This run uses the IHP SG13G2 PDK with a modified .lib file. The gates' delay, capacitance and power values were changed, so the results differ from those of the original IHP SG13G2. The other PDK files (.lef, .gds, wire RC) are unchanged.

--- src/rtl/branch_resolve_ctrl.sv ---
// Branch resolution controller for BEQ/BNE in the ID stage.
// Detects EX/MEM operand hazards, forwards non-load MEM results, stalls ID
// until both operands are ready, presents registered operands to the external
// equality comparator and turns its equal flag into taken/flush/done pulses.
module branch_resolve_ctrl #(
    parameter int DATA_W   = 16,
    parameter int REG_AW   = 4,
    parameter int MAX_WAIT = 3
) (
    input  logic              clk,
    input  logic              rst_n,
    input  logic              br_valid,
    input  logic              br_ne,
    input  logic [REG_AW-1:0] br_rs,
    input  logic [REG_AW-1:0] br_rt,
    input  logic [DATA_W-1:0] rf_rs_data,
    input  logic [DATA_W-1:0] rf_rt_data,
    input  logic              ex_wr_en,
    input  logic [REG_AW-1:0] ex_wr_addr,
    input  logic              mem_wr_en,
    input  logic [REG_AW-1:0] mem_wr_addr,
    input  logic              mem_is_load,
    input  logic [DATA_W-1:0] mem_wr_data,
    input  logic              cmp_equal,
    input  logic              err_clr,
    output logic [DATA_W-1:0] cmp_a,
    output logic [DATA_W-1:0] cmp_b,
    output logic              stall_id,
    output logic              flush_if,
    output logic              br_taken,
    output logic              br_done,
    output logic              timeout_err
);

    localparam int CNT_W = (MAX_WAIT > 1) ? $clog2(MAX_WAIT) : 1;
    localparam logic [CNT_W-1:0] CNT_LAST = CNT_W'(MAX_WAIT - 1);

    typedef enum logic [1:0] {
        IDLE     = 2'd0,
        HAZ_WAIT = 2'd1,
        EVAL     = 2'd2
    } state_t;

    state_t            state_r;
    logic [REG_AW-1:0] rs_r;
    logic [REG_AW-1:0] rt_r;
    logic              ne_r;
    logic [CNT_W-1:0]  wait_cnt_r;

    logic [REG_AW-1:0] src_rs_s;
    logic [REG_AW-1:0] src_rt_s;
    logic              haz_any_s;
    logic [DATA_W-1:0] opnd_a_s;
    logic [DATA_W-1:0] opnd_b_s;
    logic              taken_s;
    logic              wait_last_s;

    // A source is not ready while an older instruction will write it but
    // cannot forward yet (anything in EX, or a load in MEM); r0 never waits.
    function automatic logic src_hazard(
        input logic [REG_AW-1:0] src,
        input logic              ex_en,
        input logic [REG_AW-1:0] ex_addr,
        input logic              mem_en,
        input logic              mem_ld,
        input logic [REG_AW-1:0] mem_addr
    );
        logic hit;
        hit = 1'b0;
        if (src != {REG_AW{1'b0}}) begin
            hit = (ex_en && (ex_addr == src)) ||
                  (mem_en && mem_ld && (mem_addr == src));
        end else begin
            hit = 1'b0;
        end
        return hit;
    endfunction

    // Operand value: r0 reads as zero, a non-load MEM result wins over the
    // register file, otherwise the register-file read data is used.
    function automatic logic [DATA_W-1:0] src_operand(
        input logic [REG_AW-1:0] src,
        input logic [DATA_W-1:0] rf_data,
        input logic              mem_en,
        input logic              mem_ld,
        input logic [REG_AW-1:0] mem_addr,
        input logic [DATA_W-1:0] mem_data
    );
        logic [DATA_W-1:0] val;
        val = rf_data;
        if (src == {REG_AW{1'b0}}) begin
            val = {DATA_W{1'b0}};
        end else if (mem_en && !mem_ld && (mem_addr == src)) begin
            val = mem_data;
        end else begin
            val = rf_data;
        end
        return val;
    endfunction

    // Hazard and operand evaluation: IDLE looks at the incoming branch,
    // HAZ_WAIT re-checks the registers latched at acceptance.
    always_comb begin
        src_rs_s = rs_r;
        src_rt_s = rt_r;
        if (state_r == IDLE) begin
            src_rs_s = br_rs;
            src_rt_s = br_rt;
        end else begin
            src_rs_s = rs_r;
            src_rt_s = rt_r;
        end
        haz_any_s = src_hazard(src_rs_s, ex_wr_en, ex_wr_addr, mem_wr_en, mem_is_load, mem_wr_addr) ||
                    src_hazard(src_rt_s, ex_wr_en, ex_wr_addr, mem_wr_en, mem_is_load, mem_wr_addr);
        opnd_a_s    = src_operand(src_rs_s, rf_rs_data, mem_wr_en, mem_is_load, mem_wr_addr, mem_wr_data);
        opnd_b_s    = src_operand(src_rt_s, rf_rt_data, mem_wr_en, mem_is_load, mem_wr_addr, mem_wr_data);
        taken_s     = cmp_equal ^ ne_r;
        wait_last_s = (wait_cnt_r == CNT_LAST);
    end

    // ID stall: held from acceptance until the operands are loaded.
    always_comb begin
        stall_id = 1'b0;
        case (state_r)
            IDLE:     stall_id = br_valid;
            HAZ_WAIT: stall_id = 1'b1;
            EVAL:     stall_id = 1'b0;
            default:  stall_id = 1'b0;
        endcase
    end

    // Resolution FSM with registered operands, pulses and sticky timeout flag.
    always_ff @(posedge clk or negedge rst_n) begin
        if (!rst_n) begin
            state_r     <= IDLE;
            rs_r        <= {REG_AW{1'b0}};
            rt_r        <= {REG_AW{1'b0}};
            ne_r        <= 1'b0;
            wait_cnt_r  <= {CNT_W{1'b0}};
            cmp_a       <= {DATA_W{1'b0}};
            cmp_b       <= {DATA_W{1'b0}};
            flush_if    <= 1'b0;
            br_taken    <= 1'b0;
            br_done     <= 1'b0;
            timeout_err <= 1'b0;
        end else begin
            br_done  <= 1'b0;
            br_taken <= 1'b0;
            flush_if <= 1'b0;
            // A timeout set below overrides this clear in the same cycle.
            if (err_clr) begin
                timeout_err <= 1'b0;
            end else begin
                timeout_err <= timeout_err;
            end
            case (state_r)
                IDLE: begin
                    if (br_valid) begin
                        rs_r <= br_rs;
                        rt_r <= br_rt;
                        ne_r <= br_ne;
                        if (!haz_any_s) begin
                            cmp_a   <= opnd_a_s;
                            cmp_b   <= opnd_b_s;
                            state_r <= EVAL;
                        end else begin
                            wait_cnt_r <= {CNT_W{1'b0}};
                            state_r    <= HAZ_WAIT;
                        end
                    end else begin
                        state_r <= IDLE;
                    end
                end
                HAZ_WAIT: begin
                    if (!br_valid) begin
                        state_r <= IDLE;
                    end else if (!haz_any_s) begin
                        cmp_a   <= opnd_a_s;
                        cmp_b   <= opnd_b_s;
                        state_r <= EVAL;
                    end else if (wait_last_s) begin
                        timeout_err <= 1'b1;
                        br_done     <= 1'b1;
                        state_r     <= IDLE;
                    end else begin
                        wait_cnt_r <= wait_cnt_r + {{(CNT_W-1){1'b0}}, 1'b1};
                    end
                end
                EVAL: begin
                    br_taken <= taken_s;
                    flush_if <= taken_s;
                    br_done  <= 1'b1;
                    state_r  <= IDLE;
                end
                default: begin
                    state_r <= IDLE;
                end
            endcase
        end
    end

endmodule

--- config.mk ---
export PLATFORM = ihp-sg13g2
export DESIGN_NAME = branch_resolve_ctrl
export DESIGN_NICKNAME = d
export VERILOG_FILES = /design/src/rtl/branch_resolve_ctrl.sv
export SDC_FILE = /design/constraint.sdc
export NUM_CORES = 1
export LEC_CHECK = 0
export CORE_MARGIN = 20
export CORE_UTILIZATION = 50
export DETAILED_ROUTE_END_ITERATION = 12
export DONT_BUFFER_PORTS = 1
export LIB_FILES = /design/modified/sg13g2_stdcell_typ_1p20V_25C.lib
export PLACE_DENSITY = 0.67
export SYNTH_ARGS = -nofsm -noshare
export SYNTH_HDL_FRONTEND = slang
export SYNTH_SLANG_ARGS = --single-unit
--- constraint.sdc ---
create_clock -name clk -period 5.2 [get_ports clk]
set_clock_uncertainty 0.2 [all_clocks]
set_input_delay 0.26 -clock clk [delete_from_list [all_inputs] [get_ports clk]]
set_output_delay 0.26 -clock clk [all_outputs]
set_load 0.02 [all_outputs]
--- ihp-sg13g2_excerpts/config.mk ---
# Excerpt of ihp-sg13g2/config.mk
# A value set with ?= is a default, which the design's own settings replace.
export DONT_USE_CELLS += \
sg13g2_lgcp_1 \
sg13g2_sighold \
sg13g2_slgcp_1 \
sg13g2_dfrbp_2
export MIN_ROUTING_LAYER    ?= Metal2
export MAX_ROUTING_LAYER    ?= Metal5
--- ihp-sg13g2_excerpts/tech.lef ---
# Excerpt of ihp-sg13g2/lef/sg13g2_tech.lef
LAYER Metal2
  TYPE ROUTING ;
  DIRECTION VERTICAL ;
  PITCH 0.48 ;
  WIDTH 0.20 ;
END Metal2
LAYER Metal3
  TYPE ROUTING ;
  DIRECTION HORIZONTAL ;
  PITCH 0.42 ;
  WIDTH 0.20 ;
END Metal3
LAYER Metal4
  TYPE ROUTING ;
  DIRECTION VERTICAL ;
  PITCH 0.48 ;
  WIDTH 0.20 ;
END Metal4
LAYER Metal5
  TYPE ROUTING ;
  DIRECTION HORIZONTAL ;
  PITCH 0.42 ;
  WIDTH 0.20 ;
END Metal5
# Excerpt of ihp-sg13g2/lef/sg13g2_stdcell.lef
SITE CoreSite
  CLASS CORE ;
  SIZE 0.48 BY 3.78 ;
END CoreSite
--- ihp-sg13g2_excerpts/setRC.tcl ---
# Excerpt of ihp-sg13g2/setRC.tcl
# kohm/um and pF/um, for estimates until the routed wires are extracted.
set_layer_rc -layer Metal2 -resistance 2.53519E-03 -capacitance 1.69121E-04
set_layer_rc -layer Metal3 -resistance 1.54329E-03 -capacitance 1.82832E-04
set_layer_rc -layer Metal4 -resistance 6.31424E-04 -capacitance 1.66454E-04
set_layer_rc -layer Metal5 -resistance 6.84051E-04 -capacitance 8.57431E-05
set_wire_rc -signal -resistance 2.07259E-03 -capacitance 1.73072E-04
set_wire_rc -clock -resistance 2.48603E-03 -capacitance 1.44812E-04
--- ihp-sg13g2_excerpts/modified/cells.lib ---
/* modified .lib: these are not the original PDK's values */
/* An excerpt, not the whole library; the values are the modified ones that the flow read. It holds,
   for a selection of cell families, the type with the most instances after synthesis. Some cells of
   the worst setup path after synthesis are included. Delay tables are given for some arcs of that
   path, cut to the rows and columns near its slews and loads. Of an arc's conditions, only those
   that set its delay on the path are kept. The other tables are samples, cut to their first index
   points. Everything else is left out. */
/* /design/modified/sg13g2_stdcell_typ_1p20V_25C.lib (modified) */
library (sg13g2_stdcell_typ_1p20V_25C) {
  delay_model : table_lookup;
  capacitive_load_unit (1,pf);
  leakage_power_unit : "1pW";
  time_unit : "1ns";
  voltage_unit : "1V";
  nom_voltage : 1.2;
  power_lut_template (POWER_7x7ds1) {
    variable_1 : input_transition_time;
    variable_2 : total_output_net_capacitance;
  }
  lu_table_template (TIMING_DELAY_7x7ds1) {
    variable_1 : input_net_transition;
    variable_2 : total_output_net_capacitance;
  }
  power_lut_template (passive_POWER_7x1ds1) {
    variable_1 : input_transition_time;
  }
  cell (sg13g2_a21oi_1) {
    area : 9.072;
    cell_leakage_power : 45.7908;
    pin (Y) {
      direction : "output";
      function : "!((A1*A2)+B1)";
    }
    pin (A1) {
      direction : "input";
      capacitance : 0.00286322;
    }
    pin (A2) {
      direction : "input";
      capacitance : 0.00289702;
    }
    pin (B1) {
      direction : "input";
      capacitance : 0.00273438;
    }
  }
  cell (sg13g2_a22oi_1) {
    area : 10.8486;
    pin (Y) {
      direction : "output";
      function : "!((A1*A2)+(B1*B2))";
      timing () {
        related_pin : "A1";
        timing_sense : negative_unate;
        timing_type : combinational;
        when : "(A2 * B1)";
        cell_fall (TIMING_DELAY_7x7ds1) {
          index_1 ("0.0966, 0.174, 0.3294");
          index_2 ("0.001, 0.0234");
          values ( \
            "0.0913034, 0.218051", \
            "0.11576, 0.262943", \
            "0.150197, 0.33458" \
          );
        }
      }
    }
    pin (A1) {
      direction : "input";
      capacitance : 0.00294843;
    }
    pin (A2) {
      direction : "input";
      capacitance : 0.00294091;
    }
    pin (B1) {
      direction : "input";
      capacitance : 0.00288598;
    }
    pin (B2) {
      direction : "input";
      capacitance : 0.00286462;
    }
  }
  cell (sg13g2_and2_1) {
    area : 9.072;
    cell_leakage_power : 68.805;
    pin (X) {
      direction : "output";
      function : "(A*B)";
      timing () {
        related_pin : "A";
        timing_sense : positive_unate;
        timing_type : combinational;
        cell_rise (TIMING_DELAY_7x7ds1) {
          index_1 ("0.0186, 0.0966");
          index_2 ("0.001, 0.0234");
          values ( \
            "0.110717, 0.225587", \
            "0.164474, 0.280969" \
          );
        }
      }
    }
    pin (A) {
      direction : "input";
      capacitance : 0.00256799;
    }
    pin (B) {
      direction : "input";
      capacitance : 0.00256148;
    }
  }
  cell (sg13g2_buf_8) {
    area : 23.5872;
    cell_leakage_power : 284.003;
    pin (X) {
      direction : "output";
      function : "A";
      timing () {
        related_pin : "A";
        timing_sense : positive_unate;
        timing_type : combinational;
        cell_fall (TIMING_DELAY_7x7ds1) {
          index_1 ("0.0186, 0.0966, 0.174, 0.3294");
          index_2 ("0.001, 0.1872");
          values ( \
            "0.081953, 0.167159", \
            "0.130257, 0.217036", \
            "0.162418, 0.25201", \
            "0.208876, 0.304823" \
          );
        }
      }
    }
    pin (A) {
      direction : "input";
      capacitance : 0.00907973;
    }
  }
  cell (sg13g2_dfrbpq_1) {
    area : 48.9888;
    cell_leakage_power : 265.468;
    pin (Q) {
      direction : "output";
      function : "IQ";
      timing () {
        related_pin : "CLK";
        timing_sense : non_unate;
        timing_type : rising_edge;
        cell_fall (TIMING_DELAY_7x7ds1) {
          index_1 ("0.0186, 0.0966");
          index_2 ("0.001, 0.0234");
          values ( \
            "0.223713, 0.303221", \
            "0.278246, 0.357937" \
          );
        }
      }
    }
    pin (CLK) {
      direction : "input";
      capacitance : 0.00282507;
      internal_power () {
        rise_power (passive_POWER_7x1ds1) {
          index_1 ("0.0186, 0.0966, 0.174");
          values ( \
            "0.013919, 0.0134322, 0.0134655" \
          );
        }
      }
    }
    pin (D) {
      direction : "input";
      capacitance : 0.00144801;
    }
    pin (RESET_B) {
      direction : "input";
      capacitance : 0.00518839;
    }
    ff (IQ,IQN) {
      clear : "RESET_B'";
      clocked_on : "CLK";
      next_state : "D";
    }
  }
  cell (sg13g2_inv_1) {
    area : 5.4432;
    cell_leakage_power : 32.7617;
    pin (Y) {
      direction : "output";
      function : "!(A)";
      timing () {
        related_pin : "A";
        timing_sense : negative_unate;
        timing_type : combinational;
        cell_rise (TIMING_DELAY_7x7ds1) {
          index_1 ("0.0186, 0.0966");
          index_2 ("0.001, 0.0234, 0.039");
          values ( \
            "0.0273511, 0.112913, 0.170422", \
            "0.0529784, 0.169414, 0.229215" \
          );
        }
      }
    }
    pin (A) {
      direction : "input";
      capacitance : 0.00361299;
    }
  }
  cell (sg13g2_mux2_1) {
    area : 18.144;
    cell_leakage_power : 142.877;
    pin (X) {
      direction : "output";
      function : "(!S*A0)+(S*A1)";
      timing () {
        related_pin : "S";
        timing_sense : negative_unate;
        timing_type : combinational;
        when : "(A0 * !A1)";
        cell_fall (TIMING_DELAY_7x7ds1) {
          index_1 ("0.0186, 0.0966, 0.174");
          index_2 ("0.001, 0.0234");
          values ( \
            "0.248107, 0.366384", \
            "0.307866, 0.426015", \
            "0.345946, 0.463884" \
          );
        }
      }
      internal_power () {
        related_pin : "S";
        rise_power (POWER_7x7ds1) {
          index_1 ("0.0186, 0.0966");
          index_2 ("0.001, 0.0234, 0.039");
          values ( \
            "0.00698911, 0.00728217, 0.00730335", \
            "0.00691878, 0.00719698, 0.00724195" \
          );
        }
      }
    }
    pin (A0) {
      direction : "input";
      capacitance : 0.00233566;
    }
    pin (A1) {
      direction : "input";
      capacitance : 0.00242307;
    }
    pin (S) {
      direction : "input";
      capacitance : 0.00424226;
    }
  }
  cell (sg13g2_nand2b_1) {
    area : 9.072;
    cell_leakage_power : 57.8781;
    pin (Y) {
      direction : "output";
      function : "!(!A_N*B)";
    }
    pin (A_N) {
      direction : "input";
      capacitance : 0.00208523;
    }
    pin (B) {
      direction : "input";
      capacitance : 0.00281359;
    }
  }
  cell (sg13g2_nand3b_1) {
    area : 12.7008;
    pin (Y) {
      direction : "output";
      function : "!(!A_N*B*C)";
      timing () {
        related_pin : "B";
        timing_sense : negative_unate;
        timing_type : combinational;
        cell_rise (TIMING_DELAY_7x7ds1) {
          index_1 ("0.0186, 0.0966, 0.174");
          index_2 ("0.001, 0.0234, 0.039");
          values ( \
            "0.0338446, 0.108164, 0.158531", \
            "0.0661632, 0.158469, 0.21018", \
            "0.083854, 0.198957, 0.255924" \
          );
        }
      }
    }
    pin (A_N) {
      direction : "input";
      capacitance : 0.00206698;
    }
    pin (B) {
      direction : "input";
      capacitance : 0.00276497;
    }
    pin (C) {
      direction : "input";
      capacitance : 0.00278055;
    }
  }
  cell (sg13g2_nor2b_1) {
    area : 9.072;
    cell_leakage_power : 49.498;
    pin (Y) {
      direction : "output";
      function : "!(A+!B_N)";
      internal_power () {
        related_pin : "B_N";
        rise_power (POWER_7x7ds1) {
          index_1 ("0.0186, 0.0966");
          index_2 ("0.001, 0.0234, 0.039");
          values ( \
            "0.00488974, 0.00507718, 0.0050638", \
            "0.00477809, 0.00501801, 0.005123" \
          );
        }
      }
    }
    pin (A) {
      direction : "input";
      capacitance : 0.00306965;
    }
    pin (B_N) {
      direction : "input";
      capacitance : 0.00237923;
    }
  }
  cell (sg13g2_nor4_2) {
    area : 21.7728;
    pin (Y) {
      direction : "output";
      function : "!(A+B+C+D)";
      timing () {
        related_pin : "C";
        timing_sense : negative_unate;
        timing_type : combinational;
        cell_fall (TIMING_DELAY_7x7ds1) {
          index_1 ("0.174, 0.3294");
          index_2 ("0.001, 0.0468, 0.078");
          values ( \
            "0.11823, 0.266891, 0.336929", \
            "0.152818, 0.356313, 0.444371" \
          );
        }
      }
    }
    pin (A) {
      direction : "input";
      capacitance : 0.00604682;
    }
    pin (B) {
      direction : "input";
      capacitance : 0.00600302;
    }
    pin (C) {
      direction : "input";
      capacitance : 0.00595566;
    }
    pin (D) {
      direction : "input";
      capacitance : 0.00581067;
    }
  }
  cell (sg13g2_o21ai_1) {
    area : 9.072;
    cell_leakage_power : 82.316;
    pin (Y) {
      direction : "output";
      function : "!((A1+A2)*B1)";
      timing () {
        related_pin : "A1";
        timing_sense : negative_unate;
        timing_type : combinational;
        cell_rise (TIMING_DELAY_7x7ds1) {
          index_1 ("0.0186, 0.0966, 0.174");
          index_2 ("0.001, 0.0234");
          values ( \
            "0.114967, 0.384638", \
            "0.163999, 0.440375", \
            "0.19588, 0.488076" \
          );
        }
      }
    }
    pin (A1) {
      direction : "input";
      capacitance : 0.00300068;
    }
    pin (A2) {
      direction : "input";
      capacitance : 0.00297313;
    }
    pin (B1) {
      direction : "input";
      capacitance : 0.00285657;
    }
  }
  cell (sg13g2_or2_1) {
    area : 9.072;
    cell_leakage_power : 64.3412;
    pin (X) {
      direction : "output";
      function : "(A+B)";
    }
    pin (A) {
      direction : "input";
      capacitance : 0.00301187;
    }
    pin (B) {
      direction : "input";
      capacitance : 0.00280249;
    }
  }
  cell (sg13g2_or2_2) {
    area : 10.8864;
    pin (X) {
      direction : "output";
      function : "(A+B)";
      timing () {
        related_pin : "A";
        timing_sense : positive_unate;
        timing_type : combinational;
        cell_fall (TIMING_DELAY_7x7ds1) {
          index_1 ("0.0966, 0.174");
          index_2 ("0.001, 0.0468");
          values ( \
            "0.297913, 0.453486", \
            "0.344575, 0.502273" \
          );
        }
      }
    }
    pin (A) {
      direction : "input";
      capacitance : 0.00299643;
    }
    pin (B) {
      direction : "input";
      capacitance : 0.00278603;
    }
  }
  cell (sg13g2_xnor2_1) {
    area : 14.5152;
    cell_leakage_power : 128.546;
    pin (Y) {
      direction : "output";
      function : "!(A^B)";
      timing () {
        related_pin : "A";
        timing_sense : non_unate;
        timing_type : combinational;
        cell_rise (TIMING_DELAY_7x7ds1) {
          index_1 ("0.0186, 0.0966");
          index_2 ("0.001, 0.0234, 0.039");
          values ( \
            "0.055484, 0.190143, 0.281874", \
            "0.0835766, 0.222955, 0.315057" \
          );
        }
      }
    }
    pin (A) {
      direction : "input";
      capacitance : 0.00567801;
    }
    pin (B) {
      direction : "input";
      capacitance : 0.00513919;
    }
  }
}
# results with the modified .lib
* Cells and area after synthesis, for the excerpt's cell types
** Cells by type
- mux2_1 :: count 67, area 1215.6 µm²
- dfrbpq_1 :: count 48, area 2351.5 µm²
- nor2b_1 :: count 25, area 226.8 µm²
- nand2b_1 :: count 24, area 217.7 µm²
- a21oi_1 :: count 21, area 190.5 µm²
- inv_1 :: count 12, area 65.3 µm²
- xnor2_1 :: count 9, area 130.6 µm²
- nand3b_1 :: count 6, area 76.2 µm²
- buf_8 :: count 5, area 117.9 µm²
- nor4_2 :: count 5, area 108.9 µm²
- o21ai_1 :: count 5, area 45.4 µm²
- and2_1 :: count 2, area 18.1 µm²
- or2_1 :: count 2, area 18.1 µm²
- or2_2 :: count 1, area 10.9 µm²
- a22oi_1 :: count 1, area 10.8 µm²
- types not in the excerpt (14) :: count 70, area 653.2 µm²
- all cells :: count 303, area 5457.7 µm²

* Worst setup path after synthesis, arc by arc
No wires, ideal clock.
** Launch
- Path kind :: register -> register
- Clock arrival at the launching flip-flop :: 0.0000 ns
** Arc by arc
- dfrbpq_1 :: pins CLK to Q, edge in and out rise to fall, input slew 0.0000 ns, load 0.0218 pF, arc delay 0.2845 ns, output arrival 0.2845 ns
- or2_2 :: pins A to X, edge in and out fall to fall, input slew 0.1074 ns, load 0.0131 pF, arc delay 0.3457 ns, output arrival 0.6302 ns
- buf_8 :: pins A to X, edge in and out fall to fall, input slew 0.0970 ns, load 0.0424 pF, arc delay 0.1497 ns, output arrival 0.7799 ns
- nor4_2 :: pins A to Y, edge in and out fall to rise, input slew 0.0438 ns, load 0.0060 pF, arc delay 0.2435 ns, output arrival 1.0234 ns
- nor4_2 :: pins C to Y, edge in and out rise to fall, input slew 0.1903 ns, load 0.0122 pF, arc delay 0.1597 ns, output arrival 1.1831 ns
- nor4_2 :: pins A to Y, edge in and out fall to rise, input slew 0.1400 ns, load 0.0029 pF, arc delay 0.2570 ns, output arrival 1.4401 ns
- a22oi_1 :: pins A1 to Y, edge in and out rise to fall, input slew 0.1500 ns, load 0.0082 pF, arc delay 0.1531 ns, output arrival 1.5932 ns
- nand3b_1 :: pins B to Y, edge in and out fall to rise, input slew 0.1237 ns, load 0.0092 pF, arc delay 0.1092 ns, output arrival 1.7024 ns
- buf_8 :: pins A to X, edge in and out rise to rise, input slew 0.0857 ns, load 0.0405 pF, arc delay 0.1353 ns, output arrival 1.8377 ns
- buf_8 :: pins A to X, edge in and out rise to rise, input slew 0.0471 ns, load 0.0428 pF, arc delay 0.1120 ns, output arrival 1.9497 ns
- mux2_1 :: pins S to X, edge in and out rise to fall, input slew 0.0464 ns, load 0.0015 pF, arc delay 0.2719 ns, output arrival 2.2216 ns
** End of the path
- Arrival time :: 2.2216 ns
- Data required time :: 4.8086 ns
- Setup slack :: 2.5870 ns

# results with the modified .lib
==> impl_metrics.tcl <==
set metrics [dict create \
    vias 2236 \
    combPwrFrac 0.158 \
    routabilityCongestion 0.552 \
    core_area_um2 10200 \
    fillers 560 \
    cts_buffers 9 \
    routedWlPerCell_um 35.6 \
    cts_sinks 48 \
    hold_viol 0 \
    rows 26 \
    layout_common_cells "67 x mux2_1, 48 x dfrbpq_1, 26 x buf_1" \
    crit_top_cell "buf_1" \
    holdWs_ns 0.0837 \
    drv_cap 0 \
    min_from "br_valid" \
    routed_wl_mm 11.9 \
    diodes 0 \
    final_max_slew_viol_count 0 \
    metal2Wirelength_mm 6.15 \
    outcome "completed" \
    p_per_area_nw_per_um2 230 \
    grt_pass1_vias 2223 \
    cts_buffer_depth 2 \
    drtPass1Iterations 4 \
    min_path_type "input pin to register" \
    finalSetupViolCount 0 \
    drt-initial-drc-count 197 \
    power.switching_uw 299 \
    yosysSeqAreaShare 0.431 \
    hold_depth 3 \
    post_cts_resized 0 \
    cp_slowest_stage_delay_ns 0.44 \
    start_util 0.533 \
    critical_path_class "register to register" \
    cts_tree "done" \
    metal4_wirelength_um 379 \
    final_common_cell "mux2_1" \
    synthCells 303 \
    crit_family "buffers and inverters" \
    vias_per_cell 6.69 \
    die_h_um 144 \
    grt_remaining_overflow 0 \
    grt_pass1_wl_mm 17.1 \
    clk_latency_ns 0.31 \
    max_freq_ghz 0.275 \
    synth_fp_nets 376 \
    antenna_found_initial 0 \
    crit_path_end_kind "register" \
    fanout_violations 0 \
    fp.dieW_um 144 \
    startpoint_type "register" \
    path_cells "or2_2, buf_1, buf_1, a221oi_1, a21oi_1, nor4_1, a22oi_1, nand3b_1, buf_1, buf_1, mux2_1" \
    p_clk_frac 0.104 \
    fin_crit_sh 0.700 \
    critPathMaxFanout 8 \
    drive_gt1_frac 0.0509 \
    tightestPinTransition_ns 0.428 \
    cts_root_buffer "buf_4" \
    power_leakage_nw 178 \
    dp_worst_setup_slack_ns 1.55 \
    n_tap_cell 0 \
    h-tree-depth 3 \
    yosys_warnings 1 \
    area_growth_pct 5.42 \
    path_clk_slew_ns 0.06 \
    die-area_um2 20900 \
    rr_worst_depth 11 \
    ant_nets 0 \
    drc 0 \
    reg2reg_to "cmp_a[9]$_DFFE_PN0P_" \
    slew_headroom 0.829 \
    cp_slowest_cell "or2_2" \
    portBuffers 0 \
    vdd_drop_max_v 0.00139 \
    r2r_setup_slack_ns 1.56 \
    routed-wl-metal3_mm 5.37 \
    grt_max_degree 49 \
    hold_end "state_r[0]$_DFFE_PN0P_" \
    rr_startpoint "state_r[1]$_DFFE_PN0P_" \
    track_usage 0.0755 \
    layout.nets 409 \
    synthDistinctLibCells 29 \
    io-pin-count 110 \
    fin_crit_ns 3.64 \
    synth_seq_cells 48 \
    internal-power_mw 1.03 \
    crit_buf_inv 4 \
    tns_ns 0 \
    seqPwrFrac 0.738 \
    post-dp-hpwl_mm 9.47 \
    avgSynthCellArea_um2 18.0 \
    required_ns 5.13 \
    finalWorstSetupSlack_ns 1.56 \
    rsz0062_at_grt "false" \
    p_sw_frac 0.226 \
    worstPathArrival_ns 3.57 \
    syn_area_um2 5460 \
]
## power groups by stage
| stage | combinational (mW) | clock, mW | sequential [mW] |
|---|---|---|---|
| 5_1_grt | 0.230 | 0.154 | 0.993 |
| 3_5_place_dp | 0.198 | 0 | 0.995 |
| 3_3_place_gp | 0.194 | 0 | 0.994 |
| 6_report | 0.210 | 0.137 | 0.978 |
| 4_1_cts | 0.208 | 0.142 | 0.987 |
| 2_1_floorplan | 0.187 | 0 | 0.956 |
## what timing repair did
action | in CTS | in global routing
setup endpoints to repair | 0 | 0
hold endpoints to repair | 59 | 0
setup buffers | 0 | 0
hold buffers | 12 | 0
## cells in the mapped netlist
cell type / n / area, µm²
nor2b_1: 25 / 227
nor4_1: 7 / 76.2
o21ai_1: 5 / 45.4
buf_2: 4 / 36.3
or2_1: 2 / 18.1
buf_1: 5 / 36.3
dfrbpq_1: 48 / 2350
and2_1: 2 / 18.1
buf_4: 2 / 29.0
nand3_1: 1 / 9.07
nor3_1: 5 / 45.4
nor2b_2: 1 / 12.7
nor2_1: 5 / 36.3
xnor2_1: 9 / 131
nand2_1: 22 / 160
a21oi_1: 21 / 191
buf_8: 5 / 118
nor4_2: 5 / 109
or2_2: 1 / 10.9
xor2_1: 1 / 14.5
a22oi_1: 1 / 10.8
a21o_1: 3 / 38.1
nand3b_1: 6 / 76.2
a221oi_1: 2 / 29.0
nor2_2: 1 / 10.9
inv_1: 12 / 65.3
nand2b_1: 24 / 218
mux2_1: 67 / 1220
nand4_1: 11 / 120
## worst min-delay path, stage by stage
cell and delay [ns]:
nand2b_1 0.07, a21o_1 0.14, nor2_1 0.07
## state kept, by name, summed over array words and instances, names as in the netlist
| signal | count |
|---|---|
| cmp_a | 16 |
| br_taken | 1 |
| state_r | 2 |
| br_done | 1 |
| timeout_err | 1 |
| rs_r | 4 |
| cmp_b | 16 |
| wait_cnt_r | 2 |
| rt_r | 4 |
| ne_r | 1 |
## kinds of logic after synthesis
family,Yosys count,share of synthesized area
AOI/OAI and AO/OA,32,0.0575
DFF,48,0.431
buffers and inverters,28,0.0522
xor gates and xnor gates,10,0.0266
muxes,67,0.223
and+or+nand+nor,118,0.210
## layer usage
metal	global-route usage	vias up	part of all wire
Metal4	0	0	0.032
Metal1	-	1160	-
Metal5	0	-	0
Metal2	0.193	1017	0.52
Metal3	0.118	59	0.45
## stage by stage
step | total power, mW | area [µm²] | cells | utilization
floorplan | 1.14 | 5460 | 303 | -
global placement | 1.19 | 5370 | 305 | 0.524
detailed placement | 1.19 | 5370 | 305 | 0.524
CTS | 1.34 | 5700 | 326 | 0.556
global route | 1.38 | 5750 | 334 | 0.562
finish | 1.32 | 5750 | 334 | 0.562
## cell type report
cell class                      count  area (µm²)  share of cell area
Sequential cell                    48        2350               0.409
Inverter                           12        65.3              0.0114
Multi-Input combinational cell    227        2820               0.490
Timing Repair Buffer               38         385              0.0669
Clock buffer                        9         131              0.0227
## worst max path at each step
stage,startpoint,endpoint,slack (ns),cells after the start
global placement,state_r[0]$_DFFE_PN0P_,cmp_a[9]$_DFFE_PN0P_,1.70,11
CTS,state_r[1]$_DFFE_PN0P_,cmp_a[9]$_DFFE_PN0P_,1.54,11
global route,state_r[1]$_DFFE_PN0P_,cmp_b[10]$_DFFE_PN0P_,1.32,11
detailed placement,state_r[1]$_DFFE_PN0P_,cmp_a[9]$_DFFE_PN0P_,1.55,11
floorplan,state_r[0]$_DFFE_PN0P_,cmp_a[10]$_DFFE_PN0P_,2.59,10
finish,state_r[1]$_DFFE_PN0P_,cmp_a[9]$_DFFE_PN0P_,1.56,11
Note: power is estimated with default switching activity, not from simulation.
